## src/rtl/pipeline_hold_controller_if.sv

```systemverilog
// Front-end hold/flush bus between the pipeline stages and the hold controller.
// The slave side is the controller; the master side is the pipeline driving events.
interface pipeline_hold_controller_if #(
    parameter int CNT_WIDTH = 16
);
    logic                 fetchCacheMissStall_i;
    logic                 refillDone_i;
    logic                 regFileStall_i;
    logic                 branchFlush_i;
    logic                 perfClear_i;
    logic                 fetchTagQueryStall_o;
    logic                 fetchFullStall_o;
    logic                 decodeStall_o;
    logic                 flush_o;
    logic [1:0]           state_o;
    logic                 missTimeout_o;
    logic [CNT_WIDTH-1:0] stallCount_o;

    modport master (
        output fetchCacheMissStall_i, refillDone_i, regFileStall_i, branchFlush_i, perfClear_i,
        input  fetchTagQueryStall_o, fetchFullStall_o, decodeStall_o, flush_o,
        input  state_o, missTimeout_o, stallCount_o
    );

    modport slave (
        input  fetchCacheMissStall_i, refillDone_i, regFileStall_i, branchFlush_i, perfClear_i,
        output fetchTagQueryStall_o, fetchFullStall_o, decodeStall_o, flush_o,
        output state_o, missTimeout_o, stallCount_o
    );
endinterface

```

## src/rtl/pipeline_hold_controller.sv

```systemverilog
// Front-end hold controller: sequences cache-miss and register-file hazard stalls,
// branch flushes, a sticky miss timeout and a saturating stall-cycle counter.
module pipeline_hold_controller #(
    parameter int MISS_TIMEOUT = 64,
    parameter int CNT_WIDTH    = 16
) (
    input logic                      clock_i,
    input logic                      reset_i,
    pipeline_hold_controller_if.slave bus
);
    typedef enum logic [1:0] {
        RUN    = 2'd0,
        MISS   = 2'd1,
        REPLAY = 2'd2,
        HAZARD = 2'd3
    } state_t;

    localparam int TIMER_W = $clog2(MISS_TIMEOUT + 1);

    state_t               state_r;
    state_t               next_state_s;
    logic [TIMER_W-1:0]   miss_timer_r;
    logic                 tag_stall_r;
    logic                 full_stall_r;
    logic                 decode_stall_r;
    logic                 flush_r;
    logic                 timeout_r;
    logic [CNT_WIDTH-1:0] stall_count_r;

    // Flush beats everything; REPLAY behaves like RUN for its single cycle.
    function automatic state_t next_state_f(
        input state_t cur,
        input logic   flush,
        input logic   miss,
        input logic   refill,
        input logic   regfile
    );
        state_t ns;
        ns = RUN;
        if (flush) begin
            ns = RUN;
        end else begin
            case (cur)
                RUN, REPLAY: begin
                    if (miss)         ns = MISS;
                    else if (regfile) ns = HAZARD;
                    else              ns = RUN;
                end
                MISS: begin
                    if (refill) ns = REPLAY;
                    else        ns = MISS;
                end
                HAZARD: begin
                    if (miss)          ns = MISS;
                    else if (!regfile) ns = RUN;
                    else               ns = HAZARD;
                end
                default: ns = RUN;
            endcase
        end
        return ns;
    endfunction

    assign next_state_s = next_state_f(state_r, bus.branchFlush_i, bus.fetchCacheMissStall_i,
                                       bus.refillDone_i, bus.regFileStall_i);

    // State register, Moore-decoded stall outputs, flush pulse, timer and counters.
    always_ff @(posedge clock_i or negedge reset_i) begin
        if (!reset_i) begin
            state_r        <= RUN;
            tag_stall_r    <= 1'b0;
            full_stall_r   <= 1'b0;
            decode_stall_r <= 1'b0;
            flush_r        <= 1'b0;
            timeout_r      <= 1'b0;
            miss_timer_r   <= '0;
            stall_count_r  <= '0;
        end else begin
            state_r        <= next_state_s;
            tag_stall_r    <= (next_state_s == MISS);
            full_stall_r   <= (next_state_s == HAZARD);
            decode_stall_r <= (next_state_s == HAZARD);
            flush_r        <= bus.branchFlush_i;

            // Outside MISS the timer sits at zero, so every MISS entry starts fresh.
            if (state_r != MISS) begin
                miss_timer_r <= '0;
            end else if (miss_timer_r != TIMER_W'(MISS_TIMEOUT)) begin
                miss_timer_r <= miss_timer_r + TIMER_W'(1);
            end else begin
                miss_timer_r <= miss_timer_r;
            end

            // Set only on the cycle the timer reaches the limit, so a clear mid-miss sticks.
            if (bus.perfClear_i) begin
                timeout_r <= 1'b0;
            end else if ((state_r == MISS) && (miss_timer_r == TIMER_W'(MISS_TIMEOUT - 1))) begin
                timeout_r <= 1'b1;
            end else begin
                timeout_r <= timeout_r;
            end

            if (bus.perfClear_i) begin
                stall_count_r <= '0;
            end else if (((state_r == MISS) || (state_r == HAZARD)) &&
                         (stall_count_r != {CNT_WIDTH{1'b1}})) begin
                stall_count_r <= stall_count_r + CNT_WIDTH'(1);
            end else begin
                stall_count_r <= stall_count_r;
            end
        end
    end

    assign bus.fetchTagQueryStall_o = tag_stall_r;
    assign bus.fetchFullStall_o     = full_stall_r;
    assign bus.decodeStall_o        = decode_stall_r;
    assign bus.flush_o              = flush_r;
    assign bus.state_o              = state_r;
    assign bus.missTimeout_o        = timeout_r;
    assign bus.stallCount_o         = stall_count_r;
endmodule
```

## src/flat_wrapper.sv

```systemverilog
// flat-port wrapper written by rule: the top's interface ports become plain ports
module pipeline_hold_controller_flat 
#(
    parameter int MISS_TIMEOUT = 64,
    parameter int CNT_WIDTH    = 16
)
  (clock_i, reset_i, bus_fetchCacheMissStall_i, bus_refillDone_i, bus_regFileStall_i, bus_branchFlush_i, bus_perfClear_i, bus_fetchTagQueryStall_o, bus_fetchFullStall_o, bus_decodeStall_o, bus_flush_o, bus_state_o, bus_missTimeout_o, bus_stallCount_o);
  pipeline_hold_controller_if #(.CNT_WIDTH(CNT_WIDTH)) bus_i ();
  input logic clock_i;
  input logic reset_i;
  input wire logic [$bits(bus_i.fetchCacheMissStall_i)-1:0] bus_fetchCacheMissStall_i;
  input wire logic [$bits(bus_i.refillDone_i)-1:0] bus_refillDone_i;
  input wire logic [$bits(bus_i.regFileStall_i)-1:0] bus_regFileStall_i;
  input wire logic [$bits(bus_i.branchFlush_i)-1:0] bus_branchFlush_i;
  input wire logic [$bits(bus_i.perfClear_i)-1:0] bus_perfClear_i;
  output wire logic [$bits(bus_i.fetchTagQueryStall_o)-1:0] bus_fetchTagQueryStall_o;
  output wire logic [$bits(bus_i.fetchFullStall_o)-1:0] bus_fetchFullStall_o;
  output wire logic [$bits(bus_i.decodeStall_o)-1:0] bus_decodeStall_o;
  output wire logic [$bits(bus_i.flush_o)-1:0] bus_flush_o;
  output wire logic [$bits(bus_i.state_o)-1:0] bus_state_o;
  output wire logic [$bits(bus_i.missTimeout_o)-1:0] bus_missTimeout_o;
  output wire logic [$bits(bus_i.stallCount_o)-1:0] bus_stallCount_o;
  assign bus_i.fetchCacheMissStall_i = bus_fetchCacheMissStall_i;
  assign bus_i.refillDone_i = bus_refillDone_i;
  assign bus_i.regFileStall_i = bus_regFileStall_i;
  assign bus_i.branchFlush_i = bus_branchFlush_i;
  assign bus_i.perfClear_i = bus_perfClear_i;
  assign bus_fetchTagQueryStall_o = bus_i.fetchTagQueryStall_o;
  assign bus_fetchFullStall_o = bus_i.fetchFullStall_o;
  assign bus_decodeStall_o = bus_i.decodeStall_o;
  assign bus_flush_o = bus_i.flush_o;
  assign bus_state_o = bus_i.state_o;
  assign bus_missTimeout_o = bus_i.missTimeout_o;
  assign bus_stallCount_o = bus_i.stallCount_o;
  pipeline_hold_controller #(.MISS_TIMEOUT(MISS_TIMEOUT), .CNT_WIDTH(CNT_WIDTH)) u_core (.clock_i(clock_i), .reset_i(reset_i), .bus(bus_i));
endmodule
```

## config.mk

```make
export PLATFORM = asap7
export DESIGN_NAME = pipeline_hold_controller_flat
export DESIGN_NICKNAME = d
export VERILOG_FILES = /design/src/rtl/pipeline_hold_controller_if.sv /design/src/rtl/pipeline_hold_controller.sv /design/src/flat_wrapper.sv
export SDC_FILE = /design/constraint.sdc
export NUM_CORES = 1
export LEC_CHECK = 0
export BUFFER_PORTS_ARGS = -buffer_cell BUFx4_ASAP7_75t_R
export CAP_MARGIN = 20
export CORE_UTILIZATION = 51
export CORNER = TC
export CTS_CLUSTER_SIZE = 16
export DETAILED_ROUTE_END_ITERATION = 16
export PLACE_DENSITY = 0.85
export RECOVER_POWER = 50
export SYNTH_ARGS = -nofsm -noshare
export SYNTH_HDL_FRONTEND = slang
export SYNTH_SLANG_ARGS = --single-unit
```

## constraint.sdc

```tcl
# times in ps, capacitances in fF
create_clock -name clock_i -period 290 [get_ports clock_i]
set_clock_uncertainty 20 [all_clocks]
set_input_delay 43.5 -clock clock_i [delete_from_list [all_inputs] [get_ports clock_i]]
set_output_delay 43.5 -clock clock_i [all_outputs]
set_load 5 [all_outputs]
```

# Word-level counts from Yosys, hierarchy flattened
# Cells that the tools add are included.
[word_totals]
regBits = 29
latch_bits = 0
ramBits = 0
mem_bits_ro = 0
inputBits = 7
output_inout_bits = 23
word_cells = 37
n_memories = 0
[op_classes]
addsub = 2
mul = 0
n_div = 0
magnitude_cmp = 0
eq_ne = 9
n_shift = 0
muxes = 11
n_bitwise = 0
reduce_logical = 8
[ops]
columns = ["cell", "count"]
rows = [
  ["2-to-1 mux 16 bit", 2],
  ["adder 16 x 1 -> 16 bit, second input constant", 1],
  ["inequality test 16 bit, second input constant", 1],
  ["2-to-1 mux 7 bit", 2],
  ["2-to-1 mux 2 bit", 4],
  ["adder 7 x 1 -> 7 bit, second input constant", 1],
  ["== test 7 x 6 -> 1 bit, second input constant", 1],
  ["inequality test 7 bit, second input constant", 1],
  ["== test 2 bit, second input constant", 3],
  ["nonzero test 2 bit", 3],
  ["== test 2 x 1 -> 1 bit, second input constant", 2],
  ["one-hot mux 2 bit (2 select lines)", 1],
  ["OR reduction 3 bit", 1],
  ["logical AND 1 bit", 2],
  ["zero test 2 bit", 1],
  ["2-to-1 mux 1 bit", 2],
  ["inequality test 2 x 1 -> 1 bit, second input constant", 1],
  ["logical OR 1 bit", 1],
]

# Logic depth before layout (Yosys ltp)
# Gate-level depths: netlist of run 1.
[logic_depth]
ltp_word = 5
depth_mapped = 6
ltp_nobuf = 5

# Worst setup path after synthesis of run 1
# No wires, ideal clock.
[synth_path]
path_type = "register to register"
from = "register u_core.stall_count_r[4] (netlist: u_core.bus.stallCount_o[4])"
to = "register u_core.stall_count_r[14] (netlist: u_core.bus.stallCount_o[14])"
t_arrival_ps = 247.4
t_required_ps = 251.5
setup_slack_ps = 4.1
path_stages_with_launch = 6
cell_sequence = "DFFASRHQNx1 OR4x1 OR4x1 OR4x1 XNOR2x1 AND2x4"
[synth_via]
elab_chain_len = 3
word_cells_on_any_way = 6
cone_classes = "1 x add/sub; 1 x eq/ne; 2 x mux; 2 x reduce/logical"
[synth_rtl]
columns = ["item", "line", "source"]
rows = [
  ["from (decl)", "pipeline_hold_controller.sv:28", "logic [CNT_WIDTH-1:0] stall_count_r;"],
  ["from (signal assigned)", "pipeline_hold_controller.sv:107", "stall_count_r <= stall_count_r + CNT_WIDTH'(1);"],
  ["from (signal assigned)", "pipeline_hold_controller.sv:109", "stall_count_r <= stall_count_r;"],
  ["adder 16 x 1 -> 16 bit / inequality test 16 bit (equally long branches)", "pipeline_hold_controller.sv:107, pipeline_hold_controller.sv:106", ""],
  ["2-to-1 mux 16 bit / logical AND 1 bit (equally long branches)", "pipeline_hold_controller.sv:105", "end else if (((state_r == MISS) || (state_r == HAZARD)) &&"],
  ["2-to-1 mux 16 bit / nonzero test 2 bit (equally long branches)", "n/a", ""],
]
# Several ways; a longest one is shown, not always the timed one. The select of a mux whose other input is x is not followed.
# A chain may end at the register's enable or synchronous reset.

# Worst setup path in the final report of run 1
[layout_path]
from = "register u_core.stall_count_r[6] (netlist: u_core.bus.stallCount_o[6])"
to = "register u_core.stall_count_r[14] (netlist: u_core.bus.stallCount_o[14])"
# Same word-level chain as after synthesis.

==> flow_summary.json, run 1 <==
{
  "cp_max_fo": 3,
  "ys_warn_count": 1,
  "clock_path_buffers": 2,
  "clkSinkCount": 29,
  "layout_common_cells": "INVx1, BUFx4, DFFASRHQNx1, TIEHIx1, BUFx3",
  "overflow": 0,
  "r2r-start": "u_core.bus.stallCount_o[6]",
  "powerDensity_nw_per_um2": 6680,
  "avgSynthCellArea_um2": 0.142,
  "synth_area_leader_cell": "DFFASRHQNx1",
  "avgViaCountPerCell": 5.79,
  "avgRoutedWirePerCell_um": 1.46,
  "start_util_pct": 53.0,
  "power.total_mw": 0.211,
  "worstMarginPinSlew_ps": 127,
  "fin_area_um2": 31.6,
  "placed_area_um2": 29.3,
  "power_frac_clock_pct": 45.5,
  "maxSlewViolCount": 0,
  "r2r_end": "u_core.bus.stallCount_o[14]",
  "p_int_mw": 0.144,
  "finalNonFillerCells": 301,
  "clock_latency_ps": 50,
  "netlist.area_leader.share_pct": 48.6,
  "grt_setup_unrepaired": "true",
  "grt_pass1_vias": 1634,
  "criticalPathCategory": "flop to flop",
  "fp-row-count": 24,
  "combPwrFrac_pct": 18.9,
  "synthTopCellsByArea": "DFFASRHQNx1, INVx1, OR4x1",
  "hp-start": "bus_refillDone_i",
  "core-area_um2": 42.7,
  "n_antenna_cell": 0,
  "yosysSeqAreaShare_pct": 48.6,
  "postLayoutCoreUtil_pct": 73.9,
  "ys_types": 28,
  "min_path_type": "input port to flop",
  "synth_cells": 160,
  "cellLeakagePower_nw": 27.4,
  "hold_slack_ps": 4.51,
  "synth-seq-cells": 29,
  "grt_first_pass_wirelength_um": 719,
  "dr.pass1.iters": 2,
  "netlist_area_um2": 22.6,
  "seq_power_share_pct": 35.6,
  "crit_required_ps": 305,
  "relSlewSlack_pct": 60.5,
  "fin_setup_tns_ps": 0,
  "synthFlopType": "DFFASRHQNx1",
  "wirelength_um": 440,
  "period_needed_ps": 287,
  "nets": 259,
  "switching_power_mw": 0.0667,
  "worst_slack_ps": 2.77,
  "wl_m2_um": 162,
  "finalHoldViolations": 0,
  "setup-violations-final": 0,
  "track_usage_pct": 7.56,
  "hold_depth": 3,
  "pre_cts_ws_ps": 4.42,
  "critPathCaptureType": "flop",
  "cap_violations": 0,
  "max_freq_mhz": 3480,
  "gp_congestion": 0.502,
  "numCtsBuffers": 5,
  "via_count": 1742,
  "wl_m4_um": 42,
  "r2r_slack_ps": 3,
  "min_period_over_period_pct": 99.0,
  "ant_nets": 0,
  "startpoint_type": "flop",
  "top_layer": "M5",
  "hold-path-endpoint": "u_core.bus.state_o[0]",
  "dp_cells": 277,
  "dr_wl_m3_um": 221,
  "cts.clk_slew.worst_paths_ps": 30,
  "drive_gt1_share_pct": 39.5,
  "r2r_cells": 5,
  "die_h_um": 8.66,
  "ir_drop_uv": 1890,
  "status": "finished clean",
  "first_iter_violations": 17,
  "die_width_um": 8.66,
  "dieArea_um2": 75.0,
  "dp.final_hpwl_um": 331,
  "p_sw_share_pct": 31.7,
  "arrival_ps": 302,
  "io_buffers": 29,
  "num_io_pins": 30,
  "area_growth_pct": 39.4,
  "async_reset_ff_share_pct": 100,
  "cts_max_level": 2,
  "grt_max_degree": 30,
  "drc": 0,
  "cts_root_buf": "BUFx2",
  "cts_tree": "done"
}
[area by class of cell]
cell class,count,area (µm²)
Clock buffer,8,0.919
Fill cell,217,11.1
Inverter,29,1.27
Multi-Input combinational cell,96,9.97
Sequential cell,29,11.0
Tap cell,48,1.40
Tie cell,29,1.27
Timing Repair Buffer,62,5.74
[cell usage after synthesis, drive strengths merged, types with 2 or more instances]
cell type   n
INV        29
AOI211      2
XNOR2       4
AOI21       5
OR4        11
NOR2        9
BUF         5
OA21        3
OR2         6
AND2        8
OA211       5
DFFASRHQN  29
OAI21       6
AO21        5
NAND2       7
AND4        3
AND3        7
OR3        12
[power by group through the flow]
stage	sequential, mW	combinational, mW	clock, mW
floorplan	0.0772	0.0245	0
global placement	0.0773	0.0372	0
detailed placement	0.0773	0.0376	0
CTS	0.0750	0.0386	0.0965
global route	0.0752	0.0417	0.100
finish	0.0750	0.0398	0.0960
[cell families after synthesis]
logic type | synth area share [%]
flops | 48.6
xor+xnor | 3.61
buf+inv | 7.28
simple gates | 26.4
other cells | 0.193
compound gates | 14.0
[worst max path at each step]
stage / startpoint / endpoint / cells after the start
after CTS: u_core.bus.stallCount_o[6] / u_core.bus.stallCount_o[2] / 7
after detailed placement: u_core.bus.stallCount_o[6] / u_core.bus.stallCount_o[14] / 5
final: u_core.bus.stallCount_o[6] / u_core.bus.stallCount_o[14] / 5
after global routing: u_core.bus.stallCount_o[6] / u_core.bus.stallCount_o[14] / 5
after global placement: u_core.bus.stallCount_o[6] / u_core.bus.stallCount_o[14] / 5
after floorplan: u_core.bus.stallCount_o[4] / u_core.bus.stallCount_o[14] / 5
[registers in the layout, summed over array words and instances (netlist names)]
signal                           cells
u_core.bus.stallCount_o             16
u_core.miss_timer_r                  7
u_core.bus.state_o                   2
u_core.bus.fetchFullStall_o          1
u_core.bus.fetchTagQueryStall_o      1
u_core.bus.flush_o                   1
u_core.bus.missTimeout_o             1
[what timing repair did]
item | CTS | global route
resized for setup | 0 | 1
pin swaps | 1 | 5
endpoints found under the hold margin | 38 | 1
cloned | 0 | 0
setup buffers | 5 | 4
endpoints found under the setup margin | 1 | 7
hold buffers | 5 | 2
[critical path, cell delays in order, from the launching register on]
cell,delay [ps]
DFFASRHQNx1,71
OR4x1,49
OR4x1,47
OR4x1,48
XNOR2x1,16
AND2x4,20
[per-layer routing]
layer  vias to the layer above  GRT usage [%]
M1                         684              -
M2                         934           16.0
M3                         105           15.0
M4                          19           3.05
M5                           0           2.91
M6                           0              0
M7                           -              0
(Power assumes the default switching activity.)
==> run 2: changes to the inputs <==
- MAX_ROUTING_LAYER: not set -> M5
- REMOVE_ABC_BUFFERS: not set -> 1
==> flow_summary.json, run 2 (synthesized netlist as in run 1, its figures left out) <==
{
  "min_path_type": "input port to flop",
  "via_count": 1728,
  "cp-startpoint": "u_core.bus.stallCount_o[4]",
  "ant_nets": 0,
  "min_period_over_period_pct": 97.9,
  "cts_root_buf": "BUFx2",
  "avgViaCountPerCell": 5.92,
  "nets": 252,
  "cts_setup_buffers": 0,
  "n_antenna_cell": 0,
  "seq_power_share_pct": 40.8,
  "power_frac_clock_pct": 37.7,
  "fin_setup_tns_ps": 0,
  "r2r_end": "u_core.bus.stallCount_o[14]",
  "seqCellArea_um2": 11.0,
  "dr.pass1.iters": 4,
  "hold-path-endpoint": "u_core.bus.state_o[1]",
  "setup-violations-final": 0,
  "cts_tree": "done",
  "arrival_ps": 298,
  "cp_max_fo": 4,
  "maxSlewViolCount": 0,
  "cap_violations": 0,
  "finalHoldViolations": 0,
  "clock_path_buffers": 2,
  "grt_setup_unrepaired": "false",
  "clock_latency_ps": 49,
  "dp.final_hpwl_um": 327,
  "fill_cells": 223,
  "r2r-start": "u_core.bus.stallCount_o[4]",
  "die_width_um": 8.66,
  "cellLeakagePower_nw": 25.6,
  "clkSinkCount": 29,
  "power.total_mw": 0.183,
  "r2r_cells": 5,
  "switching_power_mw": 0.0622,
  "dp_cells": 281,
  "largest_reg_flops": 16,
  "io_buffers": 29,
  "p_int_mw": 0.121,
  "track_usage_pct": 9.57,
  "dieArea_um2": 75.0,
  "num_io_pins": 30,
  "max_freq_mhz": 3520,
  "overflow": 0,
  "crit_required_ps": 304,
  "worstMarginPinSlew_ps": 126,
  "combPwrFrac_pct": 21.5,
  "startpoint_type": "flop",
  "die_h_um": 8.66,
  "core-area_um2": 42.7,
  "drive_gt1_share_pct": 37.3,
  "grt_max_degree": 30,
  "gp_congestion": 0.579,
  "fp-row-count": 24,
  "cts_max_level": 2,
  "hold_depth": 3,
  "avgRoutedWirePerCell_um": 1.43,
  "finalNonFillerCells": 292,
  "area_growth_pct": 35.2,
  "cts.clk_slew.worst_paths_ps": 25,
  "layout_common_cells": "INVx1, BUFx4, DFFASRHQNx1, TIEHIx1, BUFx3",
  "grt_pass1_vias": 1672,
  "r2r_slack_ps": 6,
  "powerDensity_nw_per_um2": 5980,
  "ir_drop_uv": 1990,
  "p_sw_share_pct": 34.0,
  "status": "finished clean",
  "start_util_pct": 53.0,
  "period_needed_ps": 284,
  "relSlewSlack_pct": 60.8,
  "critPathCaptureType": "flop",
  "hp-start": "bus_branchFlush_i",
  "wirelength_um": 417,
  "numCtsBuffers": 5,
  "multi_input_area_um2": 9.97,
  "drc": 0,
  "first_iter_violations": 24,
  "grt_first_pass_wirelength_um": 712,
  "criticalPathCategory": "flop to flop"
}
## run 2: power by group through the flow
stage               combinational (mW)  sequential [mW]  clock [mW]
floorplan                       0.0218           0.0779           0
detailed placement              0.0384           0.0769           0
global placement                0.0381           0.0769           0
global route                    0.0415           0.0748      0.0734
finish                          0.0394           0.0747      0.0690
CTS                             0.0396           0.0747      0.0701
## run 2: layout make-up
class / count / share of cell area [%]
repair buffers: 55 / 16.8
clock buffers: 6 / 1.86
well taps: 48 / 4.57
multi-input cells: 96 / 32.6
flip-flops and latches: 29 / 35.9
inverters: 29 / 4.14
tie cells: 29 / 4.14
## run 2: per-stage QoR
step / utilization (%) / hold slack, ps / setup slack (ps) / cell area (µm²)
3_3_place_gp: 69.5 / 38.5 / 10.8 / 29.7
3_5_place_dp: 69.5 / 39.8 / 5.91 / 29.7
4_1_cts: 71.7 / 2.51 / 2.78 / 30.6
2_1_floorplan: - / 2.34 / 3.82 / 23.5
6_report: 71.7 / 5.02 / 5.96 / 30.6
5_1_grt: 71.7 / 1.39 / 1.25 / 30.6
## run 2: how the worst max path moves through the flow
stage                                   to  slack [ps]  cells past startpoint
6_report       u_core.bus.stallCount_o[14]           6                      5
5_1_grt        u_core.bus.stallCount_o[14]           1                      5
4_1_cts        u_core.bus.stallCount_o[14]           3                      5
3_5_place_dp   u_core.bus.stallCount_o[14]           6                      5
3_3_place_gp   u_core.bus.stallCount_o[14]          11                      5
2_1_floorplan  u_core.bus.stallCount_o[14]           4                      5
## run 2: what timing repair did
item	CTS	global route
hold endpoints to repair	37	0
hold buffers	5	0
resized for setup	0	1
setup endpoints to repair	0	3
## run 2: critical path: stages (launching register included)
cell	delay (ps)
DFFASRHQNx1	72
OR4x1	48
OR4x1	49
OR4x1	44
XNOR2x1	16
AND2x4	21
## run 2: routing by layer
layer,part of all wire [%],track usage [%],routed length [µm]
M3,49,14.8,204
M4,9.1,2.72,38
M6,0,-,0
M5,2.6,2.45,11
M7,0,-,0
M2,39,15.9,163
==> run 3: changes to the inputs <==
- SETUP_SLACK_MARGIN: not set -> 15.0
==> flow_summary.json, run 3 (synthesized netlist as in run 1, its figures left out) <==
{
  "grt_setup_unrepaired": "true",
  "clock_path_buffers": 2,
  "cellLeakagePower_nw": 27.7,
  "postLayoutCoreUtil_pct": 74.0,
  "dp.final_hpwl_um": 327,
  "min_path_type": "input port to flop",
  "r2r_slack_ps": 4,
  "hp-start": "bus_branchFlush_i",
  "dr.pass1.iters": 4,
  "m4_usage_pct": 2.99,
  "finalNonFillerCells": 303,
  "relSlewSlack_pct": 60.1,
  "numCtsBuffers": 5,
  "criticalPathCategory": "flop to flop",
  "cts_max_level": 2,
  "multi_input_area_um2": 9.97,
  "track_usage_pct": 9.95,
  "overflow": 0,
  "min_period_over_period_pct": 98.5,
  "cts_tree": "done",
  "avgViaCountPerCell": 5.76,
  "nets": 263,
  "cap_violations": 0,
  "cp_max_fo": 4,
  "fin_setup_tns_ps": 0,
  "grt-busiest-layer": "M2",
  "status": "finished clean",
  "cts.clk_slew.worst_paths_ps": 25,
  "largest_reg_flops": 16,
  "finalHoldViolations": 0,
  "core-area_um2": 42.7,
  "arrival_ps": 299,
  "maxSlewViolCount": 0,
  "ir_drop_uv": 2020,
  "ant_nets": 0,
  "startpoint_type": "flop",
  "die_width_um": 8.66,
  "layout_commonest_cell": "BUFx3",
  "fill_cells": 211,
  "die_h_um": 8.66,
  "io_buffers": 29,
  "first_iter_violations": 32,
  "m2_usage_pct": 16.0,
  "avgRoutedWirePerCell_um": 1.45,
  "wirelength_um": 439,
  "dp_cells": 281,
  "crit_required_ps": 303,
  "fp-row-count": 24,
  "dieArea_um2": 75.0,
  "r2r_cells": 5,
  "setup-violations-final": 0,
  "drive_gt1_share_pct": 40.0,
  "period_needed_ps": 286,
  "seqCellArea_um2": 11.0,
  "area_growth_pct": 39.5,
  "grt_pass1_vias": 1690,
  "drc": 0,
  "max_freq_mhz": 3500,
  "layout_common_cells": "BUFx3, INVx1, BUFx4, DFFASRHQNx1, TIEHIx1",
  "critPathCaptureType": "flop",
  "powerDensity_nw_per_um2": 5840,
  "r2r-start": "u_core.bus.stallCount_o[4]",
  "num_io_pins": 30,
  "clkSinkCount": 29,
  "hold_depth": 3,
  "hold-path-endpoint": "u_core.bus.state_o[1]",
  "fin_area_um2": 31.6,
  "grtUsagem3_pct": 15.7,
  "gp_congestion": 0.579,
  "pre_cts_ws_ps": 5.91,
  "grt_max_degree": 30,
  "worstMarginPinSlew_ps": 128,
  "placed_area_um2": 29.7,
  "r2r_end": "u_core.bus.stallCount_o[14]",
  "start_util_pct": 53.0,
  "grt_first_pass_wirelength_um": 736,
  "clock_latency_ps": 49,
  "cts_root_buf": "BUFx2",
  "n_antenna_cell": 0,
  "via_count": 1745,
  "worst_slack_ps": 4.40
}
==> run 3: how the worst max path moves through the flow <==
stage	depth (start not counted)	end	slack, ps	startpoint
3_5_place_dp	5	u_core.bus.stallCount_o[14]	6	u_core.bus.stallCount_o[6]
6_report	5	u_core.bus.stallCount_o[14]	4	u_core.bus.stallCount_o[4]
4_1_cts	5	u_core.bus.stallCount_o[14]	8	u_core.bus.stallCount_o[4]
5_1_grt	5	u_core.bus.stallCount_o[14]	0.9	u_core.bus.stallCount_o[4]
2_1_floorplan	5	u_core.bus.stallCount_o[14]	4	u_core.bus.stallCount_o[4]
3_3_place_gp	5	u_core.bus.stallCount_o[14]	11	u_core.bus.stallCount_o[6]
==> run 3: layout make-up <==
| type | instances | share of cell area (%) |
|---|---|---|
| clock buffers | 6 | 1.80 |
| inverters | 29 | 4.02 |
| multi-input cells | 96 | 31.6 |
| flip-flops and latches | 29 | 34.8 |
| well taps | 48 | 4.43 |
| tie cells | 29 | 4.02 |
| repair buffers | 66 | 19.3 |
==> run 3: metal layers <==
layer  share of wire (%)  routed length [µm]
M2                    37                 162
M3                    50                 219
M4                    10                  44
M5                   2.7                  12
M6                     0                   0
M7                     0                   0
==> run 3: through the flow <==
stage | hold slack [ps] | power, mW
finish | 5.10 | 0.184
global route | 1.35 | 0.191
CTS | 2.51 | 0.185
detailed placement | 39.8 | 0.115
global placement | 38.5 | 0.115
floorplan | 2.34 | 0.0997
==> run 3: timing repair <==
action / CTS / global route
setup buffers: 7 / 4
endpoints found under the setup margin: 7 / 8
resized for setup: 1 / 0
pin swaps: 3 / 8
hold buffers: 5 / 0
hold endpoints to repair: 37 / 0
==> run 3: power breakdown <==
part           internal [mW]  leakage (nW)  switching [mW]
combinational         0.0177          22.8          0.0232
sequential            0.0723          4.22         0.00230
clock                 0.0319         0.648          0.0369
total                  0.122          27.7          0.0624
==> run 3: critical path: stages (launching register included) <==
cell and delay, ps:
DFFASRHQNx1 72, OR4x1 49, OR4x1 48, OR4x1 44, XNOR2x1 16, AND2x4 20
